`config.mk`:
```
export PLATFORM = ihp-sg13g2
export DESIGN_NAME = mem_access_unit
export DESIGN_NICKNAME = d
export VERILOG_FILES = /design/src/rtl/mem_access_unit.sv
export SDC_FILE = /design/constraint.sdc
export NUM_CORES = 1
export LEC_CHECK = 0
export ABC_AREA = 1
export BUFFER_PORTS_ARGS = -buffer_cell sg13g2_buf_2
export CORE_MARGIN = 30
export CORE_UTILIZATION = 45
export DETAILED_ROUTE_END_ITERATION = 10
export PLACE_DENSITY_LB_ADDON = 0.25
export SLEW_MARGIN = 15
export SYNTH_ARGS = -nofsm -noshare
export SYNTH_HDL_FRONTEND = slang
export SYNTH_SLANG_ARGS = --single-unit
```
`constraint.sdc`:
```
create_clock -name clk -period 1 [get_ports clk]
set_input_delay 0.1 -clock clk [delete_from_list [all_inputs] [get_ports clk]]
set_output_delay 0.1 -clock clk [all_outputs]
set_load 0.05 [all_outputs]
```
`src/rtl/mem_access_unit.sv`:
```
// RV32 memory-access stage with MEM/WB register: drives a req/gnt/rvalid data bus,
// stalls EX/MEM for the duration of each access, aligns lanes and reports misalign/timeout.
module mem_access_unit #(
   parameter int ADDR_W  = 12,
   parameter int TIMEOUT = 16
) (
   input  logic              clk,
   input  logic              rst,
   input  logic              ex_valid_i,
   input  logic [4:0]        wd_i,
   input  logic              wreg_i,
   input  logic [31:0]       wdata_i,
   input  logic [1:0]        rw_i,
   input  logic [2:0]        funct3_i,
   input  logic [ADDR_W-1:0] addr_i,
   input  logic [31:0]       sdata_i,
   output logic              stall_o,
   output logic              bus_req_o,
   output logic              bus_we_o,
   output logic [ADDR_W-1:0] bus_addr_o,
   output logic [3:0]        bus_sel_o,
   output logic [31:0]       bus_wdata_o,
   input  logic              bus_gnt_i,
   input  logic              bus_rvalid_i,
   input  logic [31:0]       bus_rdata_i,
   output logic              wb_valid_o,
   output logic [4:0]        wd_o,
   output logic              wreg_o,
   output logic [31:0]       wdata_o,
   output logic              misalign_o,
   output logic              fault_o
);

   typedef enum logic [1:0] {S_IDLE, S_REQ, S_WAIT} state_e;

   localparam int CNT_W = (TIMEOUT > 1) ? $clog2(TIMEOUT) : 1;

   state_e             state_q, state_d;
   logic [CNT_W-1:0]   cnt_q, cnt_d;

   logic               ld_q;
   logic [2:0]         f3_q;
   logic [1:0]         off_q;
   logic [4:0]         wd_l_q;
   logic               wreg_l_q;

   logic               is_st, is_ld, is_mem, misal, accept;
   logic               tmo_hit, done_st, gnt_ld, done_ld, tmo;
   logic [3:0]         sel_in;
   logic [31:0]        wdat_in;
   logic [7:0]         rbyte;
   logic [15:0]        rhalf;
   logic [31:0]        ld_val;

   // Request decode; funct3[1:0]=11 is handled as a word access.
   always_comb begin
      is_st  = (rw_i == 2'b01);
      is_ld  = (rw_i == 2'b10);
      is_mem = ex_valid_i & (is_st | is_ld);
      misal  = ((funct3_i[1:0] == 2'b01) & addr_i[0]) |
               (funct3_i[1] & (addr_i[1:0] != 2'b00));
      accept = (state_q == S_IDLE) & is_mem & ~misal;
      case (funct3_i[1:0])
         2'b00:   begin sel_in = 4'b0001 << addr_i[1:0]; wdat_in = {4{sdata_i[7:0]}};  end
         2'b01:   begin sel_in = 4'b0011 << addr_i[1:0]; wdat_in = {2{sdata_i[15:0]}}; end
         default: begin sel_in = 4'b1111;                wdat_in = sdata_i;            end
      endcase
   end

   always_comb begin
      tmo_hit = (TIMEOUT != 0) && (cnt_q == CNT_W'(TIMEOUT - 1));
      done_st = (state_q == S_REQ) & bus_gnt_i & ~ld_q;
      gnt_ld  = (state_q == S_REQ) & bus_gnt_i & ld_q;
      done_ld = (state_q == S_WAIT) & bus_rvalid_i;
      // A completing store/load beats the timeout; a load grant is not a completion.
      tmo     = (state_q != S_IDLE) & tmo_hit & ~(done_st | done_ld);
   end

   always_comb begin
      rbyte = bus_rdata_i[{off_q, 3'b000} +: 8];
      rhalf = bus_rdata_i[{off_q[1], 4'b0000} +: 16];
      case (f3_q)
         3'b000:  ld_val = {{24{rbyte[7]}}, rbyte};
         3'b100:  ld_val = {24'b0, rbyte};
         3'b001:  ld_val = {{16{rhalf[15]}}, rhalf};
         3'b101:  ld_val = {16'b0, rhalf};
         default: ld_val = bus_rdata_i;
      endcase
   end

   always_ff @(posedge clk) begin
      if (rst) begin
         state_q <= S_IDLE;
         cnt_q   <= '0;
      end else begin
         state_q <= state_d;
         cnt_q   <= cnt_d;
      end
   end

   always_comb begin
      state_d = state_q;
      case (state_q)
         S_IDLE: if (accept) state_d = S_REQ;
         S_REQ: begin
            if (tmo || done_st) state_d = S_IDLE;
            else if (gnt_ld)    state_d = S_WAIT;
         end
         S_WAIT: if (tmo || done_ld) state_d = S_IDLE;
         default: state_d = S_IDLE;
      endcase
      cnt_d = (state_q == S_IDLE) ? '0 : cnt_q + 1'b1;
   end

   always_comb begin
      stall_o = 1'b0;
      case (state_q)
         S_IDLE:  stall_o = accept;
         S_REQ:   stall_o = ~(done_st | tmo);
         S_WAIT:  stall_o = ~(done_ld | tmo);
         default: stall_o = 1'b0;
      endcase
   end

   // Bus request registers and access context latched at acceptance.
   always_ff @(posedge clk) begin
      if (rst) begin
         bus_req_o   <= 1'b0;
         bus_we_o    <= 1'b0;
         bus_addr_o  <= '0;
         bus_sel_o   <= '0;
         bus_wdata_o <= '0;
         ld_q        <= 1'b0;
         f3_q        <= '0;
         off_q       <= '0;
         wd_l_q      <= '0;
         wreg_l_q    <= 1'b0;
      end else if (accept) begin
         bus_req_o   <= 1'b1;
         bus_we_o    <= is_st;
         bus_addr_o  <= {addr_i[ADDR_W-1:2], 2'b00};
         bus_sel_o   <= sel_in;
         bus_wdata_o <= wdat_in;
         ld_q        <= is_ld;
         f3_q        <= funct3_i;
         off_q       <= addr_i[1:0];
         wd_l_q      <= wd_i;
         wreg_l_q    <= wreg_i;
      end else if (state_q == S_REQ && (bus_gnt_i || tmo)) begin
         bus_req_o   <= 1'b0;
      end
   end

   // MEM/WB register.
   always_ff @(posedge clk) begin
      if (rst) begin
         wb_valid_o <= 1'b0;
         wd_o       <= '0;
         wreg_o     <= 1'b0;
         wdata_o    <= '0;
         misalign_o <= 1'b0;
         fault_o    <= 1'b0;
      end else begin
         misalign_o <= 1'b0;
         fault_o    <= 1'b0;
         if (state_q == S_IDLE) begin
            if (is_mem && misal) begin
               wb_valid_o <= 1'b1;
               wd_o       <= wd_i;
               wreg_o     <= 1'b0;
               wdata_o    <= wdata_i;
               misalign_o <= 1'b1;
            end else if (accept) begin
               wb_valid_o <= 1'b0;
               wreg_o     <= 1'b0;
            end else begin
               wb_valid_o <= ex_valid_i;
               wd_o       <= wd_i;
               wreg_o     <= wreg_i & ex_valid_i;
               wdata_o    <= wdata_i;
            end
         end else if (tmo) begin
            wb_valid_o <= 1'b1;
            wd_o       <= wd_l_q;
            wreg_o     <= 1'b0;
            wdata_o    <= '0;
            fault_o    <= 1'b1;
         end else if (done_st) begin
            wb_valid_o <= 1'b1;
            wd_o       <= wd_l_q;
            wreg_o     <= 1'b0;
            wdata_o    <= '0;
         end else if (done_ld) begin
            wb_valid_o <= 1'b1;
            wd_o       <= wd_l_q;
            wreg_o     <= wreg_l_q;
            wdata_o    <= ld_val;
         end else begin
            wb_valid_o <= 1'b0;
            wreg_o     <= 1'b0;
         end
      end
   end

endmodule

```
Yosys cells after proc, flatten, opt, wreduce, memory -nomap -nowiden
Cells that the tools add are included.

word-level totals
  flip-flop bits (word level) = 107
  latch bits = 0
  bits in writable memories = 0
  memory bits (read-only) = 0
  output and inout port bits = 92
  memories kept = 0

operators by class
  add/subtract/negate cells = 1
  $mul = 0
  divide/modulo/power cells = 0
  $lt $le $gt $ge = 0
  eq/ne operators = 13
  shifts and indexed selects = 4
  muxes and demuxes = 37
  bitwise logic cells = 23
  reductions and logical operators = 16

operator list
  cell                 count
  $mux 32              6
  $pmux 32 s4          1
  $pmux 32 s2          1
  $shiftx 32x6->16     1
  $shiftx 32x6->8      1
  $mux 5               6
  $mux 1               16
  $and 1x1->1          12
  $mux 2               4
  $pmux 4 s2           1
  $eq 2x1->1 const B   3
  $eq 3x3->1 const B   2
  $ne 3x2->1 const B   2
  $not 1->1            6
  $pmux 2 s3           1
  $reduce_bool 2->1    3
  $or 1x1->1           5
  $add 4x1->4 const B  1
  $eq 2x2->1 const B   2
  $eq 4x4->1 const B   1
  $logic_not 2->1      2
  $reduce_bool 4->1    1
  $reduce_or 2->1      2
  $shl 1x2->4 const A  1
  other kinds (10)     13

Depth between registers and ports, before layout
Gate-level depths: netlist of run 1.

  word-level depth = 10
  gate-level depth with buffers = 12
  mapped depth without buffers = 9

Worst setup path before layout of run 1
Ideal clock, no wire load.

  path kind = register -> output
  start point = register state_q[1]
  end point = output stall_o
  data arrival time = 1105 ps
  slack = -205 ps
  cell stages (with the launch flop) = 9
  path buffers = 3
  path through = dfrbpq_1 > inv_2 > nand2_2 > nor3_2 > nand2_2 > buf_8 > buf_4 > buf_4 > nand3b_1

on the way
  longest elaborated chain between the ends = 9
  elaborated cells between the ends (all ways) = 18

ends and longest elaborated chain
  element                               RTL line  source
  start: declaration                    38        state_e state_q, state_d;
  start signal: assignment              96        state_q <= state_d;
  $eq 2x1->1                            72, 117
  $and 1x1->1 (2 in a row)              72        done_st = (state_q == S_REQ) & bus_gnt_i & ~ld_q;
  $or 1x1->1                            76        tmo = (state_q != S_IDLE) & tmo_hit & ~(done_st | done_ld);
  $not 1->1                             76
  $and 1x1->1                           76
  $or 1x1->1, on equally long branches  120, 119
  $not 1->1, on equally long branches   120, 119
  $pmux 1 s3 (*)                        117       case (state_q)
  end: declaration                      17        output logic stall_o,

Mark *: on every way between the ends. The rest lies on a longest branch, timed or not.

Worst setup path in the final report of run 1
  start point = register state_q[1]
  end point = register bus_wdata_o[28]

on the way
  longest elaborated chain between the ends = 3

ends and longest elaborated chain
  element                   RTL line  source
  $logic_not 2->1           62        accept = (state_q == S_IDLE) & is_mem & ~misal;
  $and 1x1->1 (2 in a row)  62
  end signal: assignment    143       bus_wdata_o <= wdat_in;
  end: declaration          22        output logic [31:0] bus_wdata_o,

No other way between the ends.
A chain may end at the register's enable or synchronous reset.

==> results by group, run 1 <==
Floorplanning
  – Die area: around 0.047 mm^2
  – Initial core utilization: a little under half
  – Core ar.: about 0.024 mm^2
  – Die H: 217 um
  – Tapcell Cnt: 0
  – # IOs: ~220
  – Standard-cell row count: 41
  – Die span in x: 217 um

STA
  – Final Cycle Share: 140%
  – Slew HR: between 90% and 100%
  – Max-fanout violation count: 1
  – Worst slew pin tran: between 0.2 and 0.25 ns
  – Worst setup margin: -0.401 ns
  – Clock skew: 0.00672 ns
  – Final critical-path required period: between 1 and 1.5 ns
  – Final Max Slew Viols: 0
  – Worst hold slack: around 0.018 ns
  – Finish-stage setup viols: 98
  – RSZ-0062 raised after global routing: yes
  – Final hold violations: 0
  – Max Clock Freq: around 710 MHz

Power and ir drop
  – Overall Power: around 0.013 W
  – PwrDens: 716 mW/mm^2
  – Leak Pwr: ~560 nW
  – Peak VDD IR: ~0.013 V

Route
  – DRC Markers: 0
  – Initial drt markers: ~440
  – Routed Antenna Nets: 0
  – DR vias: ~6900
  – Metal2 Routed Length: about 18000 um
  – DR pass1 iterations: 4
  – WL final: approximately 34000 um
  – Metal3 wire length: between 10000 and 15000 um
  – Wirelength per Cell: 26.0 um
  – Uppermost routed layer: Metal4
  – Mean number of vias per cell: roughly 5.2
  – Metal4 wire length: between 1000 and 1500 um

Clock tree
  – CTS tree: done
  – Clock tree root driver cell: buf_8
  – Cts bufs inserted: 17
  – Clk slew on worst S/H paths: 0.03 ns
  – Clk Latency, worst-skew pair: just over 0.3 ns
  – H-Tree Depth: 4
  – Sink Count: approximately 110
  – Clk buf depth: 2

Setup path
  – Critical-path top delay cell: dfrbpq_2
  – RR Startpoint: state_q[1]$_SDFFE_PP0P_
  – Req. time, crit path: 1.17 ns
  – Crit path kind: reg -> reg
  – Worst path cell trace: inv_4 > nand2_2 > buf_4 > nor3_2 > nand2_2 > buf_1 > buf_2 > buf_8 > buf_8 > inv_8 > buf_16 > buf_2 > o21ai_1 > a21oi_1
  – Data arrival, critical path: about 1.6 ns
  – Max stage delay on crit path: 0.20 ns
  – Critical Path Sink Type: register
  – CP startpoint kind: register
  – Max FO, Critical Path: 6
  – Critical Path Start: state_q[1]$_SDFFE_PP0P_

Placed design
  – Port bufs: between 200 and 250
  – DPL Wire Length: ~26000 um
  – Gpl congestion: approximately 0.59
  – Setup WS pre-CTS: -0.161 ns

Logic synthesis
  – Synth top area share: 47.5%
  – Syn avg cell area: 14.3 um^2
  – YS warnings: 1
  – Seq/Total Area, Yosys: a little under half
  – Area leader, netlist: dfrbpq_1
  – Synthesized area: around 0.011 mm^2
  – Synth top area cells: dfrbpq_1 (48%), a21oi_1 (13%), nand2_1 (9.0%), o21ai_1 (4.9%), nand3_1 (4.2%)
  – Cells after Synth: 772
  – Synthesized flop and latch total: ~110
  – Netlist cell types: 29

Global route
  – Initial antenna violation count: 0
  – Largest net degree at the start of global routing: 17
  – Overall Global Routing Usage: under 10%
  – Global-route wire length before repair: between 40000 and 50000 um
  – Grt ovf: 0
  – Number of global-route vias before repair: ~7000

Finish
  – Fill count: 1091
  – # nets final: between 1000 and 1500
  – Share of layout cells above drive strength 1: a little under a third
  – Most frequent cells in the layout: buf_2 (231), nand2_1 (123), a21oi_1 (119)
  – Final Core Density: between 70% and 80%
  – Most common cell after layout, fill and taps aside: buf_2
  – Synth-to-Final Area Change: 62.3%
  – Antenna Cells: 0

Status
  – Failing checks: max-fanout violations, negative setup slack
  – Status: complete, but fails checks

Min path
  – Worst hold path type: in -> reg
  – HP Start: sdata_i[2]

Flow run
  – Max cap viols: 0
Yosys cell counts:
| cell type | n |
|---|---|
| buf_8 | 11 |
| tielo | 1 |
| buf_4 | 9 |
| a21oi_1 | 160 |
| nor2b_1 | 12 |
| inv_4 | 2 |
| tiehi | 1 |
| nand3_1 | 51 |
| a21o_1 | 2 |
| a221oi_1 | 7 |
| nand4_1 | 7 |
| nor2_1 | 43 |
| nor2_2 | 6 |
| nand2b_1 | 27 |
| buf_1 | 24 |
| o21ai_1 | 59 |
| buf_2 | 14 |
| nand2_1 | 137 |
| and2_1 | 1 |
| nor3_1 | 7 |
| nand2_2 | 6 |
| nor3_2 | 4 |
| xnor2_1 | 1 |
| mux2_1 | 1 |
| nand3b_1 | 1 |
| dfrbpq_1 | 107 |
| inv_2 | 5 |
| inv_1 | 58 |
| a22oi_1 | 8 |
flip-flops by register name, summed over array words and instances (netlist names), 2 cells and up:
name,count
off_q,2
cnt_q,4
bus_wdata_o,32
f3_q,3
state_q,2
bus_sel_o,4
wd_o,5
wdata_o,32
bus_addr_o,10
wd_l_q,5
per-layer routing:
layer   GRT usage (%)  up-vias
Metal1              -     3642
Metal2           23.4     3045
Metal3           14.6      193
Metal4          0.101        0
Metal5              0        -
final cells by class:
cell class	instances	area, um^2	area share [%]
clock inverter	5	27.2	0.152
tie	109	791	4.42
clock buffer	25	807	4.51
sequential	107	5250	29.3
timing repair buffer	468	5630	31.4
multi-input combinational	540	5010	28.0
inverter	65	392	2.19
power by group:
part / switching, W / internal (W)
logic: 0.00149 / 0.00120
registers: 0.000110 / 0.00620
clock network: 0.00132 / 0.00250
kinds of logic after synthesis:
family	synth area share, %
AOI/OAI and AO/OA	19.9
xor gates and xnor gates	0.132
buffers and inverters	9.65
DFF	47.5
muxes	0.164
other	0.132
and+or+nand+nor	22.5
critical path: cells and delay by family (launching register included):
kind            cells  cell delay [ns]
compound gates      2             0.16
flops               1             0.20
simple gates        3             0.26
buf+inv             9             0.63
metrics by stage:
stage | cell area [um^2] | TNS, ns | instances
2_1_floorplan | 12200 | -2.93 | 879
3_3_place_gp | 15200 | -5.85 | 1207
3_5_place_dp | 15200 | -8.34 | 1207
4_1_cts | 17400 | -19.04 | 1302
5_1_grt | 17900 | -37.28 | 1319
6_report | 17900 | -28.56 | 1319
path summary, 6_finish.rpt:
check,endpoint,slack [ns],cells past startpoint
hold / removal,bus_wdata_o[2]$_SDFFE_PP0P_,0.02,3
setup reg to reg,bus_wdata_o[28]$_SDFFE_PP0P_,-0.40,14
setup / recovery,bus_wdata_o[28]$_SDFFE_PP0P_,-0.40,14
hold reg to reg,bus_addr_o[9]$_SDFFE_PP0P_,0.29,2
timing repair:
item                       4_1_cts  5_1_grt
setup endpoints to repair      100      101
hold endpoints to repair        58        2
hold buffers                    56        2
pin swaps                        9       12
setup buffers                   11       15
resized for setup               49       48
(Power assumes the default switching activity.)
==> inputs of run 2 (changes only) <==
--- a/config.mk
+++ b/config.mk
@@ -7,9 +7,10 @@
 export LEC_CHECK = 0
 export ABC_AREA = 1
 export BUFFER_PORTS_ARGS = -buffer_cell sg13g2_buf_2
-export CORE_MARGIN = 30
+export CORE_MARGIN = 20
 export CORE_UTILIZATION = 45
 export DETAILED_ROUTE_END_ITERATION = 10
+export GPL_ROUTABILITY_DRIVEN = 0
 export PLACE_DENSITY_LB_ADDON = 0.25
 export SLEW_MARGIN = 15
 export SYNTH_ARGS = -nofsm -noshare
==> run 2 against run 1 <==
The flow still finishes with violations (max-fanout violations, negative setup slack). Non-clock buffer count shrank 12. Register-to-register slack gained 0.09 ns. Clock skew fell by 0.0032 ns. Utilization rose by 3.5 points. Flip-flop and latch count unchanged. Combinational power grew 4%. Critical endpoint is now stall_o. Largest power group unchanged.
==> results by group, run 2 (synthesis results as in run 1) <==
Status
  – Status: complete, but fails checks
  – Failing checks: max-fanout violations, negative setup slack

Setup path
  – Critical Path Start: state_q[0]$_SDFFE_PP0P_
  – CP startpoint kind: register
  – Max FO, Critical Path: 8 (+2)
  – FF-to-FF setup slack: -0.31 ns (+0.09 ns)
  – RR Startpoint: state_q[0]$_SDFFE_PP0P_
  – Req. time, crit path: 0.90 ns (-0.27 ns)
  – Data arrival, critical path: 1.24 ns (-0.33 ns)
  – Critical Path Sink Type: output pin
  – RR Endpoint: bus_wdata_o[8]$_SDFFE_PP0P_
  – Worst reg2reg path depth: 13 (-1)
  – Crit path kind: reg -> out

STA
  – Max-fanout violation count: 1 (unchanged)
  – Final hold violations: 0 (unchanged)
  – RSZ-0062 raised after global routing: yes
  – Final critical-path required period: 1.34 ns (-0.0609 ns)
  – Worst slew pin tran: 0.246 ns (+0.0220 ns)
  – Final Max Slew Viols: 0 (unchanged)
  – Finish-stage setup viols: 102 (+4.1%)
  – Final Cycle Share: 134% (-6.1 points)
  – Max Clock Freq: 746 MHz (+4.5%)
  – Slew HR: 90.2% (-0.88 points)
  – Clock skew: 0.00356 ns (-0.00316 ns)
  – TNS Setup: -21.73 ns (+6.83 ns)
  – Worst setup margin: -0.340 ns (+0.0609 ns)

Clock tree
  – H-Tree Depth: 4 (unchanged)
  – Clk slew on worst S/H paths: 0.03 ns (about the same)
  – Clock tree root driver cell: buf_8
  – CTS tree: done
  – Clk Latency, worst-skew pair: 0.30 ns (about the same)
  – Sink Count: 107 (unchanged)
  – Clk buf depth: 2 (unchanged)
  – Cts bufs inserted: 17 (unchanged)

Floorplanning
  – Core ar.: 0.0236 mm^2 (-2.4%)
  – Initial core utilization: 46.8% (+1.1 points)
  – Tapcell Cnt: 0 (unchanged)
  – Die area: 0.0386 mm^2 (-18%)
  – Die H: 197 um (-9.2%)
  – Die span in x: 197 um (-9.2%)
  – Standard-cell row count: 40 (-2.4%)
  – # IOs: 216 (unchanged)

Power and ir drop
  – Net Sw Power: 0.00292 W (+0.23%)
  – Peak VDD IR: 0.0135 V (+7.8%)
  – PwrDens: 704 mW/mm^2 (-1.6%)
  – Clock power frac: 29.4% (-0.4 points)
  – Leak Pwr: 515 nW (-7.3%)
  – Register share of total power: 49.0% (-0.2 points)
  – Cell internal pwr: 0.00996 W (+0.60%)
  – Sw frac: 22.7% (-0.064 points)
  – Logic gate share of total power: 21.6% (+0.6 points)

Route
  – Wirelength per Cell: 24.9 um (-4.3%)
  – Metal4 wire length: 1110 um (-11%)
  – Metal2 Routed Length: 17500 um (-5.0%)
  – DR pass1 iterations: 5 (+1)
  – DRC Markers: 0 (unchanged)
  – DR vias: 6871 (-0.13%)
  – WL final: 32600 um (-5.1%)
  – Mean number of vias per cell: 5.25 (+0.71%)
  – Initial drt markers: 380 (-14%)
  – Metal3 wire length: 14000 um (-4.7%)
  – Routed Antenna Nets: 0 (unchanged)

Min path
  – HP Start: addr_i[10]
  – Hold depth: 3 (unchanged)
  – Worst hold path type: in -> reg
  – Hold worst-path end: bus_addr_o[10]$_SDFFE_PP0P_

Global route
  – Largest net degree at the start of global routing: 17 (unchanged)
  – Overall Global Routing Usage: 10.8% (+1.5 points)
  – Initial antenna violation count: 0 (unchanged)
  – Number of global-route vias before repair: 6916 (-0.66%)
  – Global-route wire length before repair: 47500 um (-4.0%)
  – Grt ovf: 0 (unchanged)

Placed design
  – Setup WS pre-CTS: -0.338 ns (-0.176 ns)
  – Placed Instances: 1205 (-0.17%)
  – DPL Wire Length: 24600 um (-7.0%)
  – Port bufs: 213 (unchanged)

Finish
  – # nets final: 1420 (-0.84%)
  – Antenna Cells: 0 (unchanged)
  – Most common cell after layout, fill and taps aside: buf_2
  – Synth-to-Final Area Change: 65.9%
  – Fin cells: 1308 (-0.83%)
  – Most frequent cells in the layout: buf_2 (249), tiehi (107), dfrbpq_1 (104)
  – Top Registers: bus_wdata_o: 32 flops, wdata_o: 32 flops, bus_addr_o: 10 flops
  – Share of layout cells above drive strength 1: 36.8% (+5.5 points)
  – Fill count: 959 (-12%)

Flow run
  – Max cap viols: 0 (unchanged)
## run 2: cell types whose count changed in the layout (fill, tap and decap cells not counted), moves of 8 or more
cell,previous run,this run
buf_8,38,51
a21oi_2,41,67
buf_2,231,249
nand2_1,123,103
nor2_1,39,31
buf_1,115,102
nor2_2,10,18
a21oi_1,119,93
buf_4,21,2
dlygate4sd3_1,58,41
nand2_2,20,40
## run 2: routing by layer
layer / share of wire (%) / track usage, %
Metal4: 3.4 / 0.126
Metal2: 54 / 26.9
Metal3: 43 / 17.3
Metal5: 0 / 0
## run 2: worst max-delay path by stage
stage / endpoint / slack [ns] / depth (start not counted)
after floorplan: stall_o / -0.11 / 8
after global placement: wdata_o[13]$_SDFFE_PP0P_ / -0.15 / 11
after detailed placement: bus_addr_o[5]$_SDFFE_PP0P_ / -0.34 / 10
after CTS: stall_o / -0.32 / 9
after global routing: stall_o / -0.43 / 9
final: stall_o / -0.34 / 9
## run 2: area by class of cell
class	instances	area [um^2]	area share, %
Timing Repair Buffer	456	5760	31.5
Clock inverter	5	27.2	0.149
Sequential cell	107	5250	28.7
Inverter	65	405	2.21
Multi-Input combinational cell	540	5250	28.7
Tie cell	109	791	4.32
Clock buffer	26	815	4.45
## run 2: power by group through the flow
stage	Clock, W	Combinational [W]	Sequential [W]
final	0.00379	0.00279	0.00631
after global routing	0.00400	0.00297	0.00633
after CTS	0.00385	0.00255	0.00631
after detailed placement	0	0.00218	0.00636
after global placement	0	0.00215	0.00635
after floorplan	0	0.000950	0.00680
## run 2: worst max-delay path, stage by stage, from the launching register on
cell and delay (ns):
dfrbpq_2 0.20, inv_4 0.04, nand2_2 0.09, nor3_2 0.11
nand2_2 0.09, buf_8 0.09, buf_16 0.07, buf_16 0.08
nand3b_1 0.06, buf_8 0.11
## run 2: per-stage QoR
stage                     utilization (%)  hold WS [ns]  area, um^2  total power (W)
after CTS                            74.6      0.000643       17600           0.0127
after floorplan                         -         0.210       12200          0.00775
after detailed placement             63.7         0.277       15000          0.00854
after global placement               63.7         0.275       15000          0.00851
after global routing                 77.6       0.00136       18300           0.0133
final                                77.6        0.0111       18300           0.0129
## run 2: repair_timing
| action | in CTS | in global routing |
|---|---|---|
| hold buffers | 39 | 2 |
| setup buffers | 34 | 11 |
| pin swaps | 28 | 19 |
| gates resized for setup | 129 | 82 |
| hold endpoints to repair | 39 | 2 |
| endpoints found under the setup margin | 98 | 102 |
==> inputs of run 3 (changes only) <==
--- a/config.mk
+++ b/config.mk
@@ -5,7 +5,7 @@
 export SDC_FILE = /design/constraint.sdc
 export NUM_CORES = 1
 export LEC_CHECK = 0
-export ABC_AREA = 1
+export ABC_AREA = 0
 export BUFFER_PORTS_ARGS = -buffer_cell sg13g2_buf_2
 export CORE_MARGIN = 20
 export CORE_UTILIZATION = 45
==> run 3 against run 2 <==
The flow still finishes with violations (max-fanout violations, negative setup slack). First-iteration DRC count increased by 0.26%. Via count decreased by 6.7%. Cell area fell by 7.5%. Global-route usage fell by 0.64 points. Wire length is 4.9% lower. Cell count fell by 11%. Sequential power fell by 1%. Power shrank 6.4%. Synthesized cell count is 9.1% lower. Critical path depth is 2 lower.
==> results by group, run 3 <==
Flow run
  – Max cap viols: 0 (unchanged)

Power and ir drop
  – Leak Pwr: 625 nW (+21%)
  – Peak VDD IR: 0.0226 V (+67%)
  – PwrDens: 712 mW/mm^2 (+1.2%)
  – Cell internal pwr: 0.00948 W (-4.9%)
  – Clock power frac: 30.1% (+0.7 points)
  – Overall Power: 0.0121 W (-6.4%)
  – Logic gate share of total power: 18.1% (-3.5 points)
  – Net Sw Power: 0.00258 W (-12%)
  – Sw frac: 21.4% (-1.3 points)
  – Register share of total power: 51.8% (+2.8 points)

Finish
  – # nets final: 1288 (-9.3%)
  – Fin cells: 1167 (-11%)
  – Share of layout cells above drive strength 1: 38.1% (+1.4 points)
  – Antenna Cells: 0 (unchanged)
  – Most frequent cells in the layout: buf_2 (241), tiehi (107), dfrbpq_1 (103)
  – Top Registers: bus_wdata_o: 32 flops, wdata_o: 32 flops, bus_addr_o: 10 flops
  – Fill count: 1174 (+22%)
  – Area of the multi-input gates: 0.00537 mm^2 (+2.2%)
  – Register area: 0.00525 mm^2 (about the same)
  – Most common cell after layout, fill and taps aside: buf_2
  – Synth-to-Final Area Change: 48.0%

Floorplanning
  – Die area: 0.0398 mm^2 (+2.9%)
  – Core ar.: 0.0246 mm^2 (+4.4%)
  – Die span in x: 199 um (+1.4%)
  – # IOs: 216 (unchanged)
  – Initial core utilization: 46.4% (-0.35 points)
  – Standard-cell row count: 41 (+2.5%)
  – Tapcell Cnt: 0 (unchanged)
  – Die H: 199 um (+1.4%)

Clock tree
  – Clk Latency, worst-skew pair: 0.30 ns (about the same)
  – Clock tree root driver cell: buf_8
  – Cts bufs inserted: 17 (unchanged)
  – Sink Count: 107 (unchanged)
  – H-Tree Depth: 4 (unchanged)
  – CTS tree: done
  – Clk slew on worst S/H paths: 0.03 ns (about the same)
  – Clk buf depth: 2 (unchanged)

Setup path
  – Req. time, crit path: 0.90 ns (about the same)
  – Max stage delay on crit path: 0.18 ns (-0.02 ns)
  – Worst path top cell family by delay: buffers and inverters
  – Worst path cell trace: or2_1 > nor3_2 > buf_2 > nand2_2 > buf_8 > o21ai_1 > buf_4
  – Data arrival, critical path: 1.16 ns (-0.08 ns)
  – CP startpoint kind: register
  – Critical-path top delay cell: dfrbpq_2
  – Max FO, Critical Path: 3 (-5)
  – Crit path kind: reg -> out
  – Count of buffer and inverter cells on the critical path: 3 (-2)
  – Critical Path Sink Type: output pin

Logic synthesis
  – Synthesized flop and latch total: 107 (unchanged)
  – Synth top area cells: dfrbpq_1 (46%), a21oi_1 (6.3%), o21ai_1 (4.4%), nand2_1 (4.3%), mux2_1 (3.6%)
  – Synthesized area: 0.0114 mm^2 (+3.6%)
  – Netlist cell types: 33 (+14%)
  – YS warnings: 1 (unchanged)
  – Synth top area share: 45.8% (-1.7 points)
  – Synth top cells by count: dfrbpq_1 (107), a21oi_1 (79), nand2_1 (67)
  – Most common cell in the synthesized netlist: dfrbpq_1
  – Synth Flop Type: dfrbpq_1
  – Syn avg cell area: 16.3 um^2 (+14%)
  – Area leader, netlist: dfrbpq_1
  – Seq/Total Area, Yosys: 45.8% (-1.7 points)
  – Cells after Synth: 702 (-9.1%)

Global route
  – Overall Global Routing Usage: 10.2% (-0.64 points)
  – Initial antenna violation count: 0 (unchanged)
  – Number of global-route vias before repair: 6603 (-4.5%)
  – Grt ovf: 0 (unchanged)
  – Largest net degree at the start of global routing: 17 (unchanged)
  – Global-route wire length before repair: 45600 um (-4.0%)

STA
  – Slew HR: 90.7% (+0.51 points)
  – Clock skew: 0.00497 ns (+0.00141 ns)
  – Final critical-path required period: 1.26 ns (-0.0851 ns)
  – Max Clock Freq: 797 MHz (+6.8%)
  – Final Max Slew Viols: 0 (unchanged)
  – Worst setup margin: -0.255 ns (+0.0851 ns)
  – Max-fanout violation count: 1 (unchanged)
  – Final Cycle Share: 126% (-8.5 points)
  – Worst hold slack: 0.0195 ns (+0.00842 ns)
  – Final hold violations: 0 (unchanged)
  – RSZ-0062 raised after global routing: yes
  – Finish-stage setup viols: 100 (-2.0%)
  – Worst slew pin tran: 0.233 ns (-0.0127 ns)

Placed design
  – DPL Wire Length: 24900 um (+1.3%)
  – Port bufs: 213 (unchanged)
  – Placed Instances: 1095 (-9.1%)
  – Setup WS pre-CTS: -0.217 ns (+0.121 ns)

Route
  – WL final: 31000 um (-4.9%)
  – Routed Antenna Nets: 0 (unchanged)
  – DRC Markers: 0 (unchanged)
  – DR vias: 6410 (-6.7%)
  – Wirelength per Cell: 26.5 um (+6.5%)
  – DR pass1 iterations: 4 (-1)
  – Initial drt markers: 381 (+0.26%)
  – Mean number of vias per cell: 5.49 (+4.6%)

Status
  – Failing checks: max-fanout violations, negative setup slack
  – Status: complete, but fails checks

Min path
  – Worst hold path type: in -> reg
[run 3: changes by cell type after synthesis, sizes merged, moves of 11 or more]
cell    change
a221oi     +19
nand2      -41
inv        -48
a22oi      +19
a21oi      -70
nand3      -42
nor3       +48
mux2       +22
buf        +17
nor2b      +11
[run 3: what timing repair did]
| action | CTS | global route |
|---|---|---|
| gates cloned | 0 | 0 |
| hold endpoints to repair | 27 | 2 |
| hold buffers | 25 | 2 |
| pin swaps | 65 | 17 |
| setup buffers | 19 | 7 |
| endpoints found under the setup margin | 100 | 102 |
| resized for setup | 108 | 33 |
[run 3: cell type report]
| cell class | count | area share [%] |
|---|---|---|
| inverters | 17 | 0.557 |
| flip-flops and latches | 107 | 31.0 |
| clock inverters | 5 | 0.161 |
| repair buffers | 411 | 27.5 |
| tie cells | 109 | 4.67 |
| multi-input cells | 501 | 31.7 |
| clock buffers | 17 | 4.43 |
[run 3: logic make-up (layout without fill, tap and decap cells)]
family                    after synthesis  count (layout)  share of synthesized area (%)
DFF                                   107             107                           45.8
xor gates and xnor gates                4               4                          0.508
buffers and inverters                  92             450                           10.1
muxes                                  23              23                           3.65
other                                   2             109                          0.127
AOI/OAI and AO/OA                     200             200                           18.1
and+or+nand+nor                       274             274                           21.7
[run 3: metal layers]
layer	wire length, um	vias up	GRT usage [%]
Metal1	-	3359	-
Metal2	15900	2867	25.1
Metal3	14000	182	16.5
Metal4	1050	2	0
Metal5	7	-	0
[run 3: worst paths after layout]
| check | start | endpoint | slack [ns] | depth (start not counted) |
|---|---|---|---|---|
| worst max-delay path | state_q[1]$_SDFFE_PP0P_ | stall_o | -0.26 | 7 |
| worst min-delay path | rw_i[0] | bus_we_o$_SDFFE_PP0P_ | 0.02 | 3 |
| worst max register to register | state_q[1]$_SDFFE_PP0P_ | wdata_o[15]$_SDFFE_PP0P_ | -0.20 | 9 |
| worst min register to register | wd_o[4]$_SDFFE_PP0P_ | wd_o[4]$_SDFFE_PP0P_ | 0.30 | 2 |
[run 3: stage by stage]
| step | instance area, um^2 | TNS (ns) | utilization (%) |
|---|---|---|---|
| 2_1_floorplan | 12300 | -13.78 | - |
| 3_3_place_gp | 14600 | -11.20 | 59.5 |
| 3_5_place_dp | 14600 | -13.26 | 59.5 |
| 4_1_cts | 16700 | -17.63 | 67.9 |
| 5_1_grt | 16900 | -22.21 | 68.7 |
| 6_report | 16900 | -14.65 | 68.7 |
[run 3: power by group through the flow]
stage                     clock network [W]  registers [W]  logic [W]
after floorplan                           0        0.00667   0.000856
after global placement                    0        0.00628    0.00185
after detailed placement                  0        0.00629    0.00187
after CTS                           0.00370        0.00624    0.00212
after global routing                0.00387        0.00626    0.00232
final                               0.00363        0.00624    0.00218
[run 3: worst min-delay path: stages]
cell	delay, ns
buf_2	0.07
nand3b_1	0.06
a21oi_1	0.06
